File: src/rtl/maxpool2x2_stream.sv
// Streaming 2x2 / stride-2 max-pool over a row-major feature map using a half-width line buffer.
// Optional build macro POOL_RELU_EN fuses a ReLU clamp on every input sample.
module maxpool2x2_stream #(
  parameter int DATA_W   = 16,
  parameter int MAX_COLS = 28
) (
  input  logic                     clk,
  input  logic                     rst_n,
  input  logic                     clear,
  input  logic [4:0]               featmap_size,
  input  logic                     din_valid,
  input  logic signed [DATA_W-1:0] din,
  output logic                     dout_valid,
  output logic signed [DATA_W-1:0] dout,
  output logic                     dout_last,
  output logic                     map_done,
  output logic                     size_err
);

  localparam int LB_DEPTH = MAX_COLS / 2;
  localparam int LB_AW    = (LB_DEPTH > 1) ? $clog2(LB_DEPTH) : 1;
  localparam logic [4:0] MAXN = 5'(MAX_COLS);

  typedef enum logic {IDLE, RUN} state_t;

  state_t                     state_q;
  logic [4:0]                 n_q, row_q, col_q;
  logic signed [DATA_W-1:0]   h_q, dout_q;
  logic                       dout_valid_q, dout_last_q, map_done_q, size_err_q;
  logic signed [DATA_W-1:0]   linebuf [LB_DEPTH];

  logic signed [DATA_W-1:0]   sample, lb_rd;
  logic [LB_AW-1:0]           lb_idx;
  logic [4:0]                 last_pair, n_m1;
  logic                       size_ok, lb_we;

  function automatic logic signed [DATA_W-1:0] smax(
    input logic signed [DATA_W-1:0] a,
    input logic signed [DATA_W-1:0] b
  );
    return (a > b) ? a : b;
  endfunction

  function automatic logic signed [DATA_W-1:0] relu_in(input logic signed [DATA_W-1:0] x);
`ifdef POOL_RELU_EN
    return (x < 0) ? '0 : x;
`else
    return x;
`endif
  endfunction

  assign sample    = relu_in(din);
  assign lb_idx    = LB_AW'(col_q >> 1);
  assign lb_rd     = linebuf[lb_idx];
  assign size_ok   = (featmap_size >= 5'd2) && (featmap_size <= MAXN);
  assign n_m1      = n_q - 5'd1;
  // Last emitting row/col is the odd index closing the final full 2x2 window.
  assign last_pair = {n_q[4:1], 1'b0} - 5'd1;
  assign lb_we     = (state_q == RUN) && din_valid && !clear && !row_q[0] && col_q[0];

  // Even rows fold column pairs into the line buffer; odd rows read them back.
  always_ff @(posedge clk) begin
    if (lb_we) linebuf[lb_idx] <= smax(h_q, sample);
  end

  always_ff @(posedge clk or negedge rst_n) begin
    if (!rst_n) begin
      state_q      <= IDLE;
      n_q          <= '0;
      row_q        <= '0;
      col_q        <= '0;
      h_q          <= '0;
      dout_q       <= '0;
      dout_valid_q <= 1'b0;
      dout_last_q  <= 1'b0;
      map_done_q   <= 1'b0;
      size_err_q   <= 1'b0;
    end else begin
      dout_valid_q <= 1'b0;
      dout_last_q  <= 1'b0;
      map_done_q   <= dout_last_q;
      if (clear) begin
        state_q <= IDLE;
        row_q   <= '0;
        col_q   <= '0;
      end else if (din_valid) begin
        if (state_q == IDLE) begin
          n_q        <= featmap_size;
          size_err_q <= !size_ok;
          if (size_ok) begin
            h_q     <= sample;
            row_q   <= '0;
            col_q   <= 5'd1;
            state_q <= RUN;
          end
        end else begin
          if (!col_q[0]) begin
            h_q <= sample;
          end else if (row_q[0]) begin
            dout_q       <= smax(smax(lb_rd, h_q), sample);
            dout_valid_q <= 1'b1;
            dout_last_q  <= (row_q == last_pair) && (col_q == last_pair);
          end
          if (col_q == n_m1) begin
            col_q <= '0;
            if (row_q == n_m1) begin
              row_q   <= '0;
              state_q <= IDLE;
            end else begin
              row_q <= row_q + 5'd1;
            end
          end else begin
            col_q <= col_q + 5'd1;
          end
        end
      end
    end
  end

  assign dout_valid = dout_valid_q;
  assign dout       = dout_q;
  assign dout_last  = dout_last_q;
  assign map_done   = map_done_q;
  assign size_err   = size_err_q;

endmodule

File: config.mk
export PLATFORM = asap7
export DESIGN_NAME = maxpool2x2_stream
export DESIGN_NICKNAME = d
export VERILOG_FILES = /design/src/rtl/maxpool2x2_stream.sv
export SDC_FILE = /design/constraint.sdc
export NUM_CORES = 1
export LEC_CHECK = 0
export ABC_CLOCK_PERIOD_IN_PS = 565
export BUFFER_PORTS_ARGS = -buffer_cell BUFx4_ASAP7_75t_R
export CAP_MARGIN = 20
export CORE_ASPECT_RATIO = 1.2
export CORE_MARGIN = 0.5
export CORE_UTILIZATION = 38
export CORNER = BC
export CTS_CLUSTER_SIZE = 40
export DETAILED_ROUTE_END_ITERATION = 10
export SYNTH_ARGS = -nofsm -noshare
export SYNTH_HDL_FRONTEND = slang
export SYNTH_SLANG_ARGS = --single-unit
File: constraint.sdc
# times in ps, capacitances in fF
create_clock -name clk -period 565 [get_ports clk]
set_input_delay 113 -clock clk [delete_from_list [all_inputs] [get_ports clk]]
set_output_delay 113 -clock clk [all_outputs]
set_load 10 [all_outputs]
File: asap7_excerpts/config.mk
# Excerpt of asap7/config.mk
# A value set with ?= is a default, which the design's own settings replace.
export DONT_USE_CELLS          = *x1p*_ASAP7* *xp*_ASAP7*
export DONT_USE_CELLS          += SDF* ICG*
export IO_PLACER_H             ?= M4
export IO_PLACER_V             ?= M5
export PLACE_DENSITY ?= 0.60
export MIN_ROUTING_LAYER       ?= M2
export MIN_CLK_ROUTING_LAYER   ?= M4
export MAX_ROUTING_LAYER       ?= M7
File: asap7_excerpts/tech.lef
# Excerpt of asap7/lef/asap7_tech_1x_201209.lef
LAYER M2
  TYPE ROUTING ;
  DIRECTION HORIZONTAL ;
  WIDTH 0.018 ;
  PITCH 0.045 0.036 ;
END M2
LAYER M3
  TYPE ROUTING ;
  DIRECTION VERTICAL ;
  PITCH 0.036 ;
  WIDTH 0.018 ;
END M3
LAYER M4
  TYPE ROUTING ;
  DIRECTION HORIZONTAL ;
  PITCH 0.048 ;
  WIDTH 0.024 ;
END M4
LAYER M5
  TYPE ROUTING ;
  DIRECTION VERTICAL ;
  PITCH 0.048 ;
  WIDTH 0.024 ;
END M5
LAYER M6
  TYPE ROUTING ;
  DIRECTION HORIZONTAL ;
  PITCH 0.064 ;
  WIDTH 0.032 ;
END M6
LAYER M7
  TYPE ROUTING ;
  DIRECTION VERTICAL ;
  PITCH 0.064 ;
  WIDTH 0.032 ;
  TYPE ROUTING ;
  DIRECTION VERTICAL ;
END M7
# Excerpt of asap7/lef/asap7sc7p5t_28_R_1x_220121a.lef
SITE asap7sc7p5t
  CLASS CORE ;
  SIZE 0.054 BY 0.270 ;
END asap7sc7p5t
File: asap7_excerpts/setRC.tcl
# Excerpt of asap7/setRC.tcl
# Resistance in kohm and capacitance in fF, per um of wire. Final timing uses extracted values instead.
set_layer_rc -layer M2 -resistance 4.62311E-02 -capacitance 1.84542E-01
set_layer_rc -layer M3 -resistance 3.63251E-02 -capacitance 1.53955E-01
set_layer_rc -layer M4 -resistance 2.03083E-02 -capacitance 1.89434E-01
set_layer_rc -layer M5 -resistance 1.93005E-02 -capacitance 1.71593E-01
set_layer_rc -layer M6 -resistance 1.18619E-02 -capacitance 1.76146E-01
set_layer_rc -layer M7 -resistance 1.25311E-02 -capacitance 1.47030E-01
set_wire_rc -signal -resistance 3.23151E-02 -capacitance 1.73323E-01
set_wire_rc -clock -resistance 5.13971E-02 -capacitance 1.44549E-01
File: asap7_excerpts/cells.lib
/* An excerpt, not the whole library; the values are those that the flow read. It holds, for a
   selection of cell families, the type with the most instances after synthesis of run 1. Some cells
   of the worst setup path after synthesis of run 1 are included. Delay tables are given for some
   arcs of that path. Where several tables fit an arc's edges, the slowest sets its delay; tables
   that set no delay on this path are left out. Further tables are examples, with their first few
   index points only. All files have the units and conditions of the first. Everything else is left
   out. */
/* asap7/lib/NLDM/asap7sc7p5t_AO_RVT_FF_nldm_211120.lib.gz */
library (asap7sc7p5t_AO_RVT_FF_nldm_211120) {
  delay_model : table_lookup;
  capacitive_load_unit (1,ff);
  leakage_power_unit : "1pW";
  time_unit : "1ps";
  voltage_unit : "1V";
  nom_temperature : 0;
  nom_voltage : 0.77;
  operating_conditions (PVT_0P77V_0C) {
    process : 1;
    temperature : 0;
    voltage : 0.77;
  }
  lu_table_template (delay_template_7x7_x1) {
    variable_1 : input_net_transition;
    variable_2 : total_output_net_capacitance;
  }
  cell (AOI211x1_ASAP7_75t_R) {
    area : 0.17496;
    pin (Y) {
      direction : output;
      function : "(!A1 * !B * !C) + (!A2 * !B * !C)";
      max_capacitance : 46.08;
      timing () {
        related_pin : "C";
        timing_sense : negative_unate;
        timing_type : combinational;
        when : "(!A1 * A2 * !B)";
        cell_rise (delay_template_7x7_x1) {
          index_1 ("5, 10, 20, 40, 80, 160, 320");
          index_2 ("0.72, 1.44, 2.88, 5.76, 11.52, 23.04, 46.08");
          values ( \
            "8.62876, 11.4695, 17.0138, 27.9258, 49.6678, 93.0917, 179.907", \
            "9.93695, 12.7942, 18.3598, 29.3184, 51.086, 94.5033, 181.261", \
            "12.3936, 15.6823, 21.2399, 32.1531, 53.9814, 97.3036, 184.109", \
            "15.6179, 19.7792, 26.7453, 38.2158, 59.9911, 103.195, 189.749", \
            "19.9691, 25.2991, 34.158, 48.8646, 72.2692, 115.309, 202.041", \
            "26.06, 32.825, 44.1314, 62.9983, 92.4492, 140.221, 226.605", \
            "34.7871, 43.4214, 57.6496, 81.7242, 120.511, 179.88, 275.721" \
          );
        }
      }
    }
    pin (A1) {
      direction : input;
      capacitance : 0.91577;
    }
    pin (A2) {
      direction : input;
      capacitance : 0.997;
    }
    pin (B) {
      direction : input;
      capacitance : 0.975073;
    }
    pin (C) {
      direction : input;
      capacitance : 1.05968;
    }
  }
}
/* asap7/lib/NLDM/asap7sc7p5t_INVBUF_RVT_FF_nldm_220122.lib.gz */
library (asap7sc7p5t_INVBUF_RVT_FF_nldm_211120) {
  lu_table_template (delay_template_7x7_x1) {
    variable_1 : input_net_transition;
    variable_2 : total_output_net_capacitance;
  }
  cell (BUFx6f_ASAP7_75t_R) {
    area : 0.1458;
    pin (Y) {
      direction : output;
      function : "A";
      max_capacitance : 184.32;
      timing () {
        related_pin : "A";
        timing_sense : positive_unate;
        timing_type : combinational;
        cell_rise (delay_template_7x7_x1) {
          index_1 ("5, 10, 20, 40, 80, 160, 320");
          index_2 ("2.88, 5.76, 11.52, 23.04, 46.08, 92.16, 184.32");
          values ( \
            "11.1796, 12.8783, 15.8158, 21.211, 31.6714, 52.4367, 93.878", \
            "12.7552, 14.4453, 17.3573, 22.7503, 33.1754, 54.0266, 95.4381", \
            "15.2904, 17.0001, 19.9247, 25.3504, 35.7968, 56.5456, 97.9057", \
            "18.7636, 20.5212, 23.5191, 28.9429, 39.4394, 60.216, 101.649", \
            "23.2679, 25.1298, 28.2278, 33.6601, 44.03, 64.9119, 106.453", \
            "28.7549, 30.8306, 34.1025, 39.6278, 50.11, 70.8639, 112.367", \
            "34.8474, 37.2272, 40.9109, 46.8083, 57.3144, 77.7961, 119.399" \
          );
        }
      }
    }
    pin (A) {
      direction : input;
      capacitance : 1.33316;
    }
  }
  cell (INVx4_ASAP7_75t_R) {
    area : 0.08748;
    pin (Y) {
      direction : output;
      function : "!A";
      max_capacitance : 184.32;
      timing () {
        related_pin : "A";
        timing_sense : negative_unate;
        timing_type : combinational;
        cell_fall (delay_template_7x7_x1) {
          index_1 ("5, 10, 20, 40, 80, 160, 320");
          index_2 ("2.88, 5.76, 11.52, 23.04, 46.08, 92.16, 184.32");
          values ( \
            "4.56909, 6.31053, 9.6692, 16.4272, 29.8841, 56.7932, 110.66", \
            "5.67323, 7.83062, 11.2904, 18.0819, 31.5197, 58.4424, 112.362", \
            "7.1301, 9.94438, 14.2799, 21.2275, 34.5798, 61.6014, 115.509", \
            "8.92144, 12.7233, 18.5092, 27.2137, 41.056, 68.0348, 121.801", \
            "11.0377, 16.0549, 23.7121, 35.4565, 53.0595, 80.7491, 134.192", \
            "13.2269, 19.9638, 30.1492, 45.7458, 69.2429, 104.854, 160.627", \
            "14.8096, 23.8453, 37.647, 58.6585, 90.0325, 136.844, 208.009" \
          );
        }
      }
    }
    pin (A) {
      direction : input;
      capacitance : 2.5933;
    }
  }
}
/* asap7/lib/NLDM/asap7sc7p5t_OA_RVT_FF_nldm_211120.lib.gz */
library (asap7sc7p5t_OA_RVT_FF_nldm_211120) {
  cell (OA21x2_ASAP7_75t_R) {
    area : 0.10206;
    leakage_power () {
      value : 118.393;
    }
    pin (Y) {
      direction : output;
      function : "(A1 * B) + (A2 * B)";
      max_capacitance : 92.16;
    }
    pin (A1) {
      direction : input;
      capacitance : 0.618357;
    }
    pin (A2) {
      direction : input;
      capacitance : 0.64849;
    }
    pin (B) {
      direction : input;
      capacitance : 0.636321;
    }
  }
}
/* asap7/lib/NLDM/asap7sc7p5t_SIMPLE_RVT_FF_nldm_211120.lib.gz */
library (asap7sc7p5t_SIMPLE_RVT_FF_nldm_250407) {
  cell (NAND2x1_ASAP7_75t_R) {
    area : 0.08748;
    cell_leakage_power : 73.0228;
    leakage_power () {
      value : 73.0228;
    }
    pin (Y) {
      direction : output;
      function : "(!A) + (!B)";
      max_capacitance : 46.08;
    }
    pin (A) {
      direction : input;
      capacitance : 1.07898;
    }
    pin (B) {
      direction : input;
      capacitance : 1.08055;
    }
  }
}
/* asap7/lib/NLDM/asap7sc7p5t_SEQ_RVT_FF_nldm_220123.lib */
library (asap7sc7p5t_SEQ_RVT_FF_nldm_220123) {
  power_lut_template (passive_power_template_7x1) {
    variable_1 : input_transition_time;
  }
  cell (DFFHQNx1_ASAP7_75t_R) {
    area : 0.2916;
    leakage_power () {
      value : 150.698;
    }
    pin (QN) {
      direction : output;
      function : "IQN";
      max_capacitance : 46.08;
    }
    pin (CLK) {
      direction : input;
      capacitance : 0.52201;
      internal_power () {
        when : "(!D * !QN)";
        fall_power (passive_power_template_7x1) {
          index_1 ("5, 10");
          values ( \
            "0.729938, 0.724046" \
          );
        }
      }
    }
    pin (D) {
      direction : input;
      capacitance : 0.62135;
    }
    ff (IQN,IQNN) {
      clocked_on : "CLK";
      next_state : "!D";
    }
  }
}
# [Yosys cells after proc, flatten, opt, wreduce, memory -nomap -nowiden]
# Memories as Yosys holds them, arrays and structs flattened.
# Cells that the tools add are included.
[totals] ff_bits=52 mem_bits_rw=224 inputBits=25 out_inout_bits=20 word_cells=80 memories=1
[classes] n_addsub=4 order_cmp=5 n_eq_ne=6 muxes=35 bitwise=2 n_reduce_logical=17
[memory_table] name="linebuf" words=14 width=16 read_ports=1 rd_clocked_by_memory_dff=0 wr=1 line="30" source="logic signed [DATA_W-1:0] linebuf [LB_DEPTH];"
[ops] op="two-way mux 16 bit" n=6
[ops] op="two-way mux 5 bit" n=11
[ops] op="> comparator 16 bit" n=3
[ops] op="equality test 5 bit" n=4
[ops] op="two-way mux 1 bit" n=18
[ops] op="adder 5 x 1 -> 5 bit, second input constant" n=2
[ops] op="subtractor 5 x 1 -> 5 bit, second input constant" n=2
[ops] op="logical AND 1 bit" n=6
[ops] op="AND reduction 3 bit" n=2
[ops] op=">= comparator 5 x 2 -> 1 bit, second input constant" n=1
[ops] op="<= comparator 5 bit, second input constant" n=1
[ops] op="AND reduction 5 bit" n=1
[ops] op="AND reduction 4 bit" n=1
[ops] op="nonzero test 2 bit" n=2
[ops] op="zero test 1 bit" n=3
[ops] op="inequality test 3 x 2 -> 1 bit, second input constant" n=1
[ops] op="nonzero test 3 bit" n=1
[ops] op="inequality test 2 bit, second input constant" n=1
[ops] op="NOT 1 bit" n=2
[ops] op="AND reduction 2 bit" n=1

# [Depth between registers and ports, before layout]
# Gate-level depths: netlist of run 1.
[logic_depth] depth_word=8 ltp_mapped=22 ltp_nobuf=16

# [Worst setup path after synthesis of run 1]
# Ideal clock, no wire load.
[synth_path] path_type="flip-flop to flip-flop" start="register col_q[2]" end="register dout_q[10], in the netlist dout[10]" setup_time_ps=14.8 t_arrival_ps=503.9 required_time_ps=550.2 setup_slack_ps=46.4 path_stages_with_launch=22 path_buffers=5 synth_period_minus_slack_ps=518.6 cell_sequence="DFFASRHQNx1 > BUFx6f > INVx4 > BUFx2 > AO21x1 > OA211x2 > AOI211x1 > XNOR2x2 > OR5x1 > OR4x1 > AOI21x1 > BUFx3 > OAI21x1 > BUFx6f > AOI21x1 > XNOR2x2 > OR5x1 > OA211x2 > OA221x2 > NOR2x1 > BUFx2 > OA211x2"
[synth_via] elab_chain_len=5
[synth_rtl] element="start, declared" line="27" source="logic [4:0] n_q, row_q, col_q;"
[synth_rtl] element="start signal, assigned" line="113" source="col_q <= col_q + 5'd1;"
[synth_rtl] element="memory (14 x 16 bit) (*)"
[synth_rtl] element="> comparator 16 bit" line="41" source="return (a > b) ? a : b;"
[synth_rtl] element="two-way mux 16 bit (*)" line="41"
[synth_rtl] element="> comparator 16 bit" line="41"
[synth_rtl] element="two-way mux 16 bit (*)" line="41"
[synth_rtl] element="end signal, assigned" line="100" source="dout_q <= smax(smax(lb_rd, h_q), sample);"
[synth_rtl] element="end, declared" line="28" source="logic signed [DATA_W-1:0] h_q, dout_q;"
# Mark *: on every way between the ends. The rest lies on a longest branch, timed or not.
# A chain may end at the register's enable or synchronous reset.

# [Worst setup path after layout of run 1]
[layout_path] start="register col_q[3]" end="register dout_q[14], in the netlist dout[14]"
# The elaborated chain is that of the path after synthesis.

# [Use of the excerpt's cells after synthesis of run 1]
[synth_cell_usage] cell="NAND2x1" n=296 total_area_um2=25.894
[synth_cell_usage] cell="OA21x2" n=252 total_area_um2=25.719
[synth_cell_usage] cell="DFFHQNx1" n=224 total_area_um2=65.318
[synth_cell_usage] cell="BUFx6f" n=9 total_area_um2=1.312
[synth_cell_usage] cell="AOI211x1" n=5 total_area_um2=0.875
[synth_cell_usage] cell="INVx4" n=2 total_area_um2=0.175
[synth_cell_usage] cell="types not in the excerpt (42)" n=990 total_area_um2=107.513
[synth_cell_usage] cell="total" n=1778 total_area_um2=226.806

# [Slew, load and delay along the worst setup path after synthesis of run 1]
# Ideal clock, no wire load.
[synth_path_start] path_type="flip-flop to flip-flop" launch_clock_arrival_ps=0.0
[synth_arcs] cell="DFFASRHQNx1" pins="CLK to QN" edge_in_out="rise to rise" input_slew_ps=0.0 load_cap_fF=2.42 cell_delay_ps=42.9
[synth_arcs] cell="BUFx6f" pins="A to Y" edge_in_out="rise to rise" input_slew_ps=24.6 load_cap_fF=11.48 cell_delay_ps=20.7
[synth_arcs] cell="INVx4" pins="A to Y" edge_in_out="rise to fall" input_slew_ps=15.2 load_cap_fF=5.74 cell_delay_ps=8.9
[synth_arcs] cell="BUFx2" pins="A to Y" edge_in_out="fall to fall" input_slew_ps=10.9 load_cap_fF=7.44 cell_delay_ps=23.3
[synth_arcs] cell="AO21x1" pins="A1 to Y" edge_in_out="fall to fall" input_slew_ps=21.3 load_cap_fF=0.57 cell_delay_ps=18.4
[synth_arcs] cell="OA211x2" pins="A2 to Y" edge_in_out="fall to fall" input_slew_ps=6.8 load_cap_fF=1.06 cell_delay_ps=22.0
[synth_arcs] cell="AOI211x1" pins="C to Y" edge_in_out="fall to rise" input_slew_ps=10.3 load_cap_fF=2.14 cell_delay_ps=15.6
[synth_arcs] cell="XNOR2x2" pins="B to Y" edge_in_out="rise to fall" input_slew_ps=25.6 load_cap_fF=1.21 cell_delay_ps=28.0
[synth_arcs] cell="OR5x1" pins="E to Y" edge_in_out="fall to fall" input_slew_ps=8.1 load_cap_fF=0.63 cell_delay_ps=31.6
[synth_arcs] cell="OR4x1" pins="D to Y" edge_in_out="fall to fall" input_slew_ps=10.8 load_cap_fF=2.22 cell_delay_ps=31.8
[synth_arcs] cell="AOI21x1" pins="B to Y" edge_in_out="fall to rise" input_slew_ps=17.5 load_cap_fF=1.30 cell_delay_ps=12.7
[synth_arcs] cell="BUFx3" pins="A to Y" edge_in_out="rise to rise" input_slew_ps=15.5 load_cap_fF=6.07 cell_delay_ps=19.5
[synth_arcs] cell="OAI21x1" pins="A1 to Y" edge_in_out="rise to fall" input_slew_ps=15.4 load_cap_fF=4.56 cell_delay_ps=15.6
[synth_arcs] cell="BUFx6f" pins="A to Y" edge_in_out="fall to fall" input_slew_ps=25.9 load_cap_fF=7.65 cell_delay_ps=20.3
[synth_arcs] cell="AOI21x1" pins="A2 to Y" edge_in_out="fall to rise" input_slew_ps=10.5 load_cap_fF=2.83 cell_delay_ps=14.3
[synth_arcs] cell="XNOR2x2" pins="B to Y" edge_in_out="rise to fall" input_slew_ps=22.1 load_cap_fF=1.22 cell_delay_ps=27.5
[synth_arcs] cell="OR5x1" pins="A to Y" edge_in_out="fall to fall" input_slew_ps=8.1 load_cap_fF=1.63 cell_delay_ps=29.3
[synth_arcs] cell="OA211x2" pins="A1 to Y" edge_in_out="fall to fall" input_slew_ps=16.3 load_cap_fF=0.94 cell_delay_ps=23.8
[synth_arcs] cell="OA221x2" pins="B1 to Y" edge_in_out="fall to fall" input_slew_ps=10.0 load_cap_fF=5.45 cell_delay_ps=30.5
[synth_arcs] cell="NOR2x1" pins="B to Y" edge_in_out="fall to rise" input_slew_ps=19.8 load_cap_fF=3.26 cell_delay_ps=17.3
[synth_arcs] cell="BUFx2" pins="A to Y" edge_in_out="rise to rise" input_slew_ps=24.4 load_cap_fF=7.50 cell_delay_ps=26.7
[synth_arcs] cell="OA211x2" pins="A1 to Y" edge_in_out="rise to rise" input_slew_ps=25.3 load_cap_fF=0.62 cell_delay_ps=23.1
[synth_path_end] t_arrival_ps=503.9 required_time_ps=550.2 setup_slack_ps=46.4

==> summary.md, run 1 <==
| Metric | Value |
|---|---|
| Port bufs | 44 |
| Clock Sinks | 276 |
| Yosys cell types | 48 |
| Reg2reg end | dout[14]$_DFFE_PN0P_ |
| Avg WL per Cell | 2.75 um |
| Post-synthesis compound-gate area fraction | 28.6% |
| Final period util | 98.7% |
| Final nets | 1,823 |
| Syn Area/Cell | 0.128 sq um |
| Sequential share of power | 33.7% |
| Worst EP required | 623 ps |
| Core ar. | 589 sq um |
| M4 Use GR | 1.54% |
| Status | finished clean |
| Sw Ratio | 37.8% |
| Sequential-to-total area share from yosys stat | 37.5% |
| Post-route setup TNS | 0 ps |
| CP endpoint kind | flop |
| Sw Pwr | 1080 uW |
| Pwr/cell area | 11,900 nW/um^2 |
| Die Height | 27.8 um |
| Hold Crit Class | flop to flop |
| Post-synth top cells | NAND2x1, OA21x2, DFFHQNx1 |
| Synth Instances | 1,778 |
| CTS Buf Count | 16 |
| GRT Overall Usage | 10.1% |
| Yosys reg bits | 276 |
| Core Util, Final | 40.7% |
| Total wire length | 5.50 mm |
| Ratio of cells with drive above 1 in the final layout | 35.3% |
| Post-cts hold buffer count | 0 |
| Internal power | 1780 uW |
| Count leader, synth | NAND2x1 |
| Routing usage on M3 | 22.1% |
| First-pass GRT wire length | 8.10 mm |
| FF-to-FF Start | col_q[3]$_DFFE_PN0P_ |
| Max Cap Violations | 0 |
| Ys flop type | DFFHQNx1 |
| Top-Level Pins | 45 |
| Hpwl dp | 3.89 mm |
| Clock share of power | 19.5% |
| Synth Cell Area | 227 sq um |
| Combinational power share | 46.8% |
| Adder-cell share of the synthesized area | 0.984% |
| GRT overflow | 0 |
| Synth area leader | DFFHQNx1 |
| DR vias/cell | 7.95 |
| FP Rows | 98 |
| Reg-to-reg setup timing slack | 7 ps |
| Main combinational cell family by area after synthesis | compound AO/OA/AOI/OAI gates |
| Worst setup path startpoint | col_q[3]$_DFFE_PN0P_ |
| # diodes | 0 |
| Largest net degree at the start of global routing | 53 |
| Minimum clock period | 558 ps |
| M2 usage | 23.3% |
| Worst VDD drop | 0.00302 V |
| CP endpoint | dout[14]$_DFFE_PN0P_ |
| Max Slew Vio Count | 0 |
| Clock Tree Root | BUFx8 |
| Drt pass-1 iters | 4 |
| Worst slew pin tran | 221 ps |
| XOR/XNOR Fraction of Synth Area | 2.42% |
| Share of the synthesized area in the top cell type | 28.8% |
| Hold Fails Final Rpt | 0 |
| GRT busiest layer | M2 |
| Clock Latency Late Sink | 69 ps |
| Synth async-reset ratio | 18.8% |
| Ranking of synthesized cells by area | DFFHQNx1, NAND2x1, OA21x2 |
| Max frequency | 1.79 GHz |
| Die area | 647 sq um |
| Longest Clk Path Bufs | 3 |
| Critical path arrival | 616 ps |
| CP startpoint kind | flop |
| Simple-gate share of the synthesized area | 22.5% |
| R2r worst-path depth | 19 |
| CP max FO | 23 |
| CP Class | flop to flop |
| P_leak | 0.163 uW |
| Routed Antenna Nets | 0 |
| Number of H-tree levels | 1 |
| HP Start | dout_last$_DFF_PN0_ |
| DR DRC count | 0 |
| Clock skew | 9.09 ps |
| Final setup viols | 0 |
| Routability congestion estimate | 0.594 |
| RSZ-0062 raised after global routing | no |
| Vias in the first global route | 13,900 |
| Relative slew slack | 30.9% |
| Initial cell density of the core | 38.5% |
| Clock-pin slew on the worst setup and hold paths | 16 ps |
| Starting DRT DRC Count | 303 |
| Die width | 23.3 um |
| Synth-to-layout area growth | 5.77% |
| YS warnings | 1 |
| Via count | 15,900 |
| CTS tree | built |
registers in the layout (all words and copies together), names as in the netlist, 5 cells and up:
| name | cells |
|---|---|
| n_q | 5 |
| col_q | 5 |
| h_q | 16 |
| dout | 16 |
| linebuf | 224 |
| row_q | 5 |
cells by family after synthesis:
| logic type | Yosys count |
|---|---|
| AOI/OAI and AO/OA | 598 |
| and+or+nand+nor | 568 |
| buffers and inverters | 284 |
| DFF | 276 |
| xor gates and xnor gates | 34 |
| adders and majority gates | 17 |
| other | 1 |
cell type report:
cell class	instances	area, sq um
sequential	276	85.0
tie	52	2.27
timing repair buffer	107	10.8
tap	196	5.72
fill	2823	349
clock buffer	24	5.85
multi-input combinational	1218	124
inverter	127	5.64
clock inverter	2	0.671
critical path, cell delays in order (launching register included):
cell and delay (ps):
DFFASRHQNx1 50, BUFx6f 22, AND3x4 29, OA211x2 25
AO221x1 22, OR3x1 30, XNOR2x1 21, OR5x1 32
OR4x1 33, AOI21x1 24, OAI21x1 15, BUFx3 27
AND2x2 20, OA21x2 17, OR5x1 35, OA211x2 28
OA221x2 33, BUFx3 17, OR4x1 26, OA211x2 26
placed cells by master, fill, tap and decap left out, drive strengths merged, types with 38 or more instances in the layout:
master	Yosys	layout
AO21	152	152
DFFASRHQN	52	52
NAND2	297	297
BUF	157	131
TIEHI	1	52
INV	127	127
AND2	64	64
DFFHQN	224	224
OR3	38	38
OA21	252	252
NOR2	78	78
OA211	80	80
routing by layer:
layer | wire (um) | up-vias
M4 | 370 | 79
M2 | 2140 | 9104
M7 | 0 | -
M1 | - | 5988
M5 | 115 | 0
M3 | 2880 | 745
M6 | 0 | 0
power groups by stage:
stage	clock network (uW)	registers, uW	logic [uW]
after global routing	580	967	1380
after CTS	563	963	1300
final	557	962	1340
after global placement	0	987	1290
after floorplan	0	931	1200
after detailed placement	0	986	1290
worst min path at each step:
stage | end | slack (ps) | cells past startpoint
2_1_floorplan | linebuf[10][10]$_DFFE_PP_ | 43 | 2
3_3_place_gp | map_done$_DFF_PN0_ | 34 | 1
3_5_place_dp | map_done$_DFF_PN0_ | 34 | 1
4_1_cts | map_done$_DFF_PN0_ | 34 | 1
5_1_grt | map_done$_DFF_PN0_ | 36 | 1
6_report | map_done$_DFF_PN0_ | 33 | 1
through the flow:
stage	std cells	setup WS [ps]	cell area [sq um]	total power [uW]	hold WS, ps
6_report	2002	7.24	240	2850	33.0
3_3_place_gp	1965	11.9	232	2270	34.3
3_5_place_dp	1965	6.86	232	2280	34.3
5_1_grt	2002	0.0200	240	2930	36.3
2_1_floorplan	1829	46.4	229	2130	43.0
4_1_cts	1991	0.107	238	2820	34.3
repair_timing:
action | 4_1_cts | 5_1_grt
setup buffers | 0 | 9
setup endpoints to repair | 0 | 15
resized for setup | 0 | 8
Power figures use the tool's default switching activity.
==> inputs of run 2 (changes only) <==
--- a/config.mk
+++ b/config.mk
@@ -8,7 +8,6 @@
 export ABC_CLOCK_PERIOD_IN_PS = 565
 export BUFFER_PORTS_ARGS = -buffer_cell BUFx4_ASAP7_75t_R
 export CAP_MARGIN = 20
-export CORE_ASPECT_RATIO = 1.2
 export CORE_MARGIN = 0.5
 export CORE_UTILIZATION = 38
 export CORNER = BC
==> run 2 against run 1 <==
Against the previous run:
- hold slack better by 0.65 ps
- count of clock-buffer cells in the layout up 1
- power rose by 0.85%
- core utilization is 0.31 points lower
- first-iteration DRC count decreased by 5.6%
- critical path depth increased by 1
- via count up 0.31%
- sequential power hardly changed
- register-to-register slack better by 3 ps
- critical endpoint is now dout[7]$_DFFE_PN0P_
- largest cell class unchanged
==> summary.md, run 2 (synthesized netlist as in run 1, its figures left out) <==
| Metric | Value |
|---|---|
| Status | finished clean |
| HP Start | dout_last$_DFF_PN0_ |
| M4 WL | 370 um (unchanged) |
| Critical path arrival | 615 ps (about the same) |
| Number of H-tree levels | 1 (unchanged) |
| CP endpoint kind | flop |
| Core ar. | 592 sq um (+0.53%) |
| GRT Overall Usage | 9.88% (-0.19 points) |
| # diodes | 0 (unchanged) |
| Via count | 16,000 (+0.31%) |
| Sw Ratio | 37.6% (-0.21 points) |
| Total wire length | 5.39 mm (-2.1%) |
| Post-route setup TNS | 0 ps (unchanged) |
| Final period util | 98.2% (-0.48 points) |
| Worst setup path startpoint | col_q[1]$_DFFE_PN0P_ |
| Starting DRT DRC Count | 286 (-5.6%) |
| Vias in the first global route | 13,800 (-0.74%) |
| Drt pass-1 iters | 4 (unchanged) |
| Max Cap Violations | 0 (unchanged) |
| Routability congestion estimate | 0.588 (-1.1%) |
| Max Slew Vio Count | 0 (unchanged) |
| Sw Pwr | 1080 uW (+0.30%) |
| Die area | 647 sq um (about the same) |
| Top-Level Pins | 45 (unchanged) |
| CP endpoint | dout[7]$_DFFE_PN0P_ |
| DR vias/cell | 8.03 (+1.1%) |
| Placed cell count | 1,957 (-0.41%) |
| Final std cells w/o fill | 1,987 (-0.75%) |
| Worst VDD drop | 0.00403 V (+33%) |
| Die Height | 25.4 um (-8.4%) |
| DR DRC count | 0 (unchanged) |
| Top reg by flops | linebuf |
| CTS Buf Count | 17 (+1) |
| Hold Crit Class | flop to flop |
| CP Class | flop to flop |
| Clock Tree Root | BUFx8 |
| RSZ-0062 raised after global routing | no |
| CTS tree | built |
| Most common cell after layout, fill and taps aside | NAND2x1 |
| Slowest Stage Delay on Critical Path | 48 ps (-2 ps) |
| Hpwl dp | 3.81 mm (-1.9%) |
| M3 WL post-DR | 2.65 mm (-7.9%) |
| Reg2reg end | dout[7]$_DFFE_PN0P_ |
| Clock Latency Late Sink | 68 ps (about the same) |
| Ratio of cells with drive above 1 in the final layout | 35.1% (-0.19 points) |
| Longest Clk Path Bufs | 3 (unchanged) |
| Reg-to-reg setup timing slack | 10 ps (+3 ps) |
| Most frequent cells in the layout | NAND2x1, OA21x2, DFFHQNx1 |
| Die width | 25.4 um (+9.1%) |
| # fillers | 2,850 (+0.96%) |
| Cell chain of the critical path | BUFx6f -> INVx4 -> BUFx3 -> OR3x1 -> OA211x2 -> AOI22x1 -> OA211x2 -> XNOR2x2 -> OR4x1 -> OA31x2 -> BUFx3 -> OA21x2 -> AND5x1 -> AO21x1 -> OR5x1 -> OA211x2 -> OA221x2 -> BUFx6f -> OR4x1 -> OA211x2 |
| Worst EP required | 624 ps (about the same) |
| Initial cell density of the core | 38.3% (-0.20 points) |
| Max Used Layer | M5 |
| Final nets | 1,821 (-0.11%) |
| Clock Sinks | 276 (unchanged) |
| Pwr/cell area | 12,000 nW/um^2 (+1.1%) |
| CP max FO | 24 (+4.3%) |
| Max FFs per register | 224 (unchanged) |
| Sequential share of power | 33.4% (-0.3 points) |
| Clock skew | 6.39 ps (-2.70 ps) |
| FP Rows | 90 (-8.2%) |
| GRT overflow | 0 (unchanged) |
| CP max-delay cell | DFFASRHQNx1 |
| Port bufs | 44 (unchanged) |
| R2r worst-path depth | 20 (+1) |
| Internal power | 1800 uW (+1.2%) |
| Hold Fails Final Rpt | 0 (unchanged) |
| Routed Antenna Nets | 0 (unchanged) |
| FF-to-FF Start | col_q[1]$_DFFE_PN0P_ |
| Worst slew pin tran | 210 ps (-11.0 ps) |
| Clock-pin slew on the worst setup and hold paths | 14 ps (-2 ps) |
| Largest net degree at the start of global routing | 54 (+1.9%) |
| Cell repeated most along the worst path | OA211x2 |
| Synth-to-layout area growth | 5.53% |
| Post-cts hold buffer count | 0 (unchanged) |
| Avg WL per Cell | 2.71 um (-1.3%) |
| Max frequency | 1.80 GHz (+0.49%) |
| Relative slew slack | 34.3% (+3.4 points) |
| Minimum clock period | 555 ps (-2.73 ps) |
| CP startpoint kind | flop |
| Combinational power share | 46.2% (-0.6 points) |
| P_leak | 0.164 uW (+0.27%) |
| Final setup viols | 0 (unchanged) |
| M2 WL | 2.29 mm (+7.1%) |
| Clock share of power | 20.3% (+0.8 points) |
| First-pass GRT wire length | 8.03 mm (-0.88%) |
## run 2: metal layers
layer  track usage [%]  vias to the layer above
M6                   0                        0
M2                24.7                     9164
M5                1.09                        0
M1                   -                     5985
M3                20.4                      749
M7                   0                        -
M4                1.65                       67
## run 2: stage by stage
step	hold WS [ps]	utilization, %	power, uW	area (sq um)	setup WS [ps]
6_report	33.7	40.4	2880	239	9.97
5_1_grt	36.2	40.4	2960	239	0.648
4_1_cts	34.6	40.4	2880	239	12.9
3_5_place_dp	34.7	39.3	2300	232	18.0
3_3_place_gp	34.7	39.3	2300	232	22.7
2_1_floorplan	43.0	-	2130	229	46.4
## run 2: critical path: cells and delay by family, from the launching register on
| family | cells | cell delay (ps) |
|---|---|---|
| buffers and inverters | 5 | 108 |
| XOR/XNOR | 1 | 29 |
| flip-flops | 1 | 48 |
| AND/OR/NAND/NOR | 5 | 136 |
| AO/OA/AOI/OAI | 9 | 210 |
## run 2: power groups by stage
stage / combinational [uW] / sequential, uW / clock (uW)
after CTS: 1320 / 963 / 590
after global routing: 1380 / 968 / 611
after floorplan: 1200 / 931 / 0
final: 1330 / 962 / 585
after global placement: 1310 / 986 / 0
after detailed placement: 1320 / 986 / 0
## run 2: area by class of cell
| class | count | area (sq um) | area share [%] |
|---|---|---|---|
| sequential | 276 | 85.0 | 35.5 |
| multi-input combinational | 1217 | 124 | 51.6 |
| tie | 52 | 2.27 | 0.950 |
| clock inverter | 5 | 0.729 | 0.305 |
| tap | 180 | 5.25 | 2.19 |
| clock buffer | 25 | 6.14 | 2.56 |
| inverter | 127 | 5.64 | 2.36 |
| timing repair buffer | 105 | 10.8 | 4.50 |
## run 2: worst min path at each step
stage,endpoint,slack (ps),cells after the start
after CTS,map_done$_DFF_PN0_,35,1
after global placement,map_done$_DFF_PN0_,35,1
after global routing,map_done$_DFF_PN0_,36,1
after floorplan,linebuf[10][10]$_DFFE_PP_,43,2
final,map_done$_DFF_PN0_,34,1
after detailed placement,map_done$_DFF_PN0_,35,1
## run 2: timing repair
item,in CTS,in global routing
setup buffers,0,0
setup endpoints to repair,0,13
resized for setup,0,1
==> inputs of run 3 (changes only) <==
--- a/config.mk
+++ b/config.mk
@@ -5,14 +5,15 @@
 export SDC_FILE = /design/constraint.sdc
 export NUM_CORES = 1
 export LEC_CHECK = 0
-export ABC_CLOCK_PERIOD_IN_PS = 565
+export ABC_CLOCK_PERIOD_IN_PS = 580
 export BUFFER_PORTS_ARGS = -buffer_cell BUFx4_ASAP7_75t_R
 export CAP_MARGIN = 20
 export CORE_MARGIN = 0.5
-export CORE_UTILIZATION = 38
+export CORE_UTILIZATION = 45
 export CORNER = BC
 export CTS_CLUSTER_SIZE = 40
 export DETAILED_ROUTE_END_ITERATION = 10
 export SYNTH_ARGS = -nofsm -noshare
 export SYNTH_HDL_FRONTEND = slang
 export SYNTH_SLANG_ARGS = --single-unit
+export TNS_END_PERCENT = 1
==> constraint.sdc (replaced) <==
# times in ps, capacitances in fF
create_clock -name clk -period 580 [get_ports clk]
set_input_delay 116 -clock clk [delete_from_list [all_inputs] [get_ports clk]]
set_output_delay 116 -clock clk [all_outputs]
set_load 10 [all_outputs]
==> run 3 against run 2 <==
Against the previous run:
- maximum frequency fell by 2.1%
- routed wire length is 1.7% lower
- sequential power down 2.2%
==> summary.md, run 3 (synthesized netlist as in run 1, its figures left out) <==
| Metric | Value |
|---|---|
| Status | finished clean |
| Number of H-tree levels | 1 (unchanged) |
| Most common cell after layout, fill and taps aside | NAND2x1 |
| Top reg by flops | linebuf |
| RSZ-0062 raised after global routing | no |
| Hold Path Depth | 1 (unchanged) |
| Routability congestion estimate | 0.567 (-3.5%) |
| Clock Latency Late Sink | 67 ps (about the same) |
| CTS tree | built |
| # fillers | 2,557 (-10%) |
| GRT Overall Usage | 11.4% (+1.6 points) |
| Relative slew slack | 34.0% (-0.30 points) |
| Most frequent cells in the layout | NAND2x1, OA21x2, DFFHQNx1 |
| Longest Clk Path Bufs | 3 (unchanged) |
| Hpwl dp | 3.67 mm (-3.8%) |
| Avg WL per Cell | 2.70 um (-0.27%) |
| Clock-pin slew on the worst setup and hold paths | 13 ps (about the same) |
| Post-cts hold buffer count | 0 (unchanged) |
| GRT overflow | 0 (unchanged) |
| Starting DRT DRC Count | 324 (+13%) |
| Post-route setup TNS | 0 ps (unchanged) |
| Top-Level Pins | 45 (unchanged) |
| Minimum clock period | 567 ps (+11.9 ps) |
| CTS Buf Count | 17 (unchanged) |
| Ratio of cells with drive above 1 in the final layout | 34.5% (-0.60 points) |
| Clock skew | 6.75 ps (+0.363 ps) |
| P_leak | 0.162 uW (-1.2%) |
| Max Slew Vio Count | 0 (unchanged) |
| Clock Tree Root | BUFx8 |
| Design area | 238 sq um (-0.77%) |
| Max FFs per register | 224 (unchanged) |
| Worst VDD drop | 0.00423 V (+5.1%) |
| Die area | 550 sq um (-15%) |
| FF-to-FF Start | col_q[3]$_DFFE_PN0P_ |
| Area post-placement | 230 sq um (-1.0%) |
| Final nets | 1,808 (-0.71%) |
| Total wire length | 5.30 mm (-1.7%) |
| Worst slew pin tran | 211 ps (+0.962 ps) |
| Die Height | 23.5 um (-7.8%) |
| R2r worst-path depth | 17 (-15%) |
| Slowest Stage Delay on Critical Path | 45 ps (-3 ps) |
| Critical path arrival | 625 ps (+11 ps) |
| Hold Fails Final Rpt | 0 (unchanged) |
| Port bufs | 44 (unchanged) |
| Worst Hold End | map_done$_DFF_PN0_ |
| CP max-delay cell | DFFASRHQNx1 |
| CP Class | flop to flop |
| Largest net degree at the start of global routing | 53 (-1.9%) |
| HP Start | dout_last$_DFF_PN0_ |
| # diodes | 0 (unchanged) |
| Final setup viols | 0 (unchanged) |
| First-pass GRT wire length | 8.00 mm (-0.46%) |
| Via count | 15,900 (-0.68%) |
| FP Rows | 83 (-7.8%) |
| Final period util | 97.8% (-0.48 points) |
| Worst setup path startpoint | col_q[3]$_DFFE_PN0P_ |
| Routed Antenna Nets | 0 (unchanged) |
| Synth-to-layout area growth | 4.72% |
| Pwr/cell area | 11,700 nW/um^2 (-2.5%) |
| Core ar. | 502 sq um (-15%) |
| Die width | 23.5 um (-7.8%) |
| CP startpoint kind | flop |
| DR vias/cell | 8.10 (+0.79%) |
| Max frequency | 1.76 GHz (-2.1%) |
| Reg-to-reg setup timing slack | 13 ps (+3 ps) |
| Cell chain of the critical path | INVx1 -> AND2x2 -> OA211x2 -> AOI211x1 -> XNOR2x2 -> OR5x1 -> OR4x1 -> OA31x2 -> OAI21x1 -> BUFx6f -> AO21x1 -> XOR2x2 -> AND5x1 -> INVx1 -> OA221x2 -> OR5x1 -> OA211x2 |
| Worst EP required | 638 ps (+14 ps) |
| Vias in the first global route | 14,000 (+2.0%) |
| CP endpoint kind | flop |
| CP max FO | 16 (-33%) |
| Hold Crit Class | flop to flop |
| Drt pass-1 iters | 6 (+2) |
| Clock Sinks | 276 (unchanged) |
| Initial cell density of the core | 45.2% (+6.8 points) |
| DR DRC count | 0 (unchanged) |
| Max Cap Violations | 0 (unchanged) |
| Reg2reg end | dout[5]$_DFFE_PN0P_ |
run 3: critical path, delay by kind of cell (launching register included):
family	cells	cell delay [ps]
compound gates	7	201
simple gates	5	180
buf+inv	3	66
xor+xnor	2	58
flops	1	45
run 3: stage by stage:
stage	setup WS (ps)	total power (uW)	utilization [%]	instances	hold WS, ps
2_1_floorplan	61.4	2080	-	1829	43.0
3_3_place_gp	3.68	2200	45.8	1927	34.3
3_5_place_dp	-2.25	2210	45.8	1927	35.4
4_1_cts	12.8	2780	47.2	1955	35.7
5_1_grt	1.86	2860	47.3	1958	37.2
6_report	13.0	2780	47.3	1958	34.9
run 3: area by class of cell:
type / count / area (sq um) / share of cell area [%]
tap: 166 / 4.84 / 2.04
clock inverter: 4 / 0.583 / 0.246
multi-input combinational: 1217 / 124 / 52.0
inverter: 127 / 5.64 / 2.38
tie: 52 / 2.27 / 0.958
sequential: 276 / 85.0 / 35.8
timing repair buffer: 92 / 9.11 / 3.84
clock buffer: 24 / 6.44 / 2.71
run 3: power by group:
part           switching [uW]  total (uW)  internal [uW]
Clock                     266         582            316
Combinational             669        1260            592
Sequential                103         941            838
Total                    1040        2780           1750
run 3: routing by layer:
metal | routed length, um | global-route usage (%) | vias to the layer above
M1 | - | - | 5956
M2 | 2210 | 27.9 | 9169
M3 | 2660 | 24.3 | 679
M4 | 357 | 1.63 | 52
M5 | 66 | 1.45 | 0
M6 | 0 | 0 | 0
M7 | 0 | 0 | -
run 3: worst max path at each step:
| stage | slack (ps) | to |
|---|---|---|
| 5_1_grt | 2 | dout[0]$_DFFE_PN0P_ |
| 3_3_place_gp | 4 | dout[0]$_DFFE_PN0P_ |
| 3_5_place_dp | -2 | dout[13]$_DFFE_PN0P_ |
| 4_1_cts | 13 | dout[3]$_DFFE_PN0P_ |
| 2_1_floorplan | 61 | dout[10]$_DFFE_PN0P_ |
| 6_report | 13 | dout[5]$_DFFE_PN0P_ |
run 3: what timing repair did:
item                       CTS  global route
pin swaps                    0             1
setup buffers                0             3
setup endpoints to repair   10            10
gates resized for setup      1             2
gates cloned                 0             0
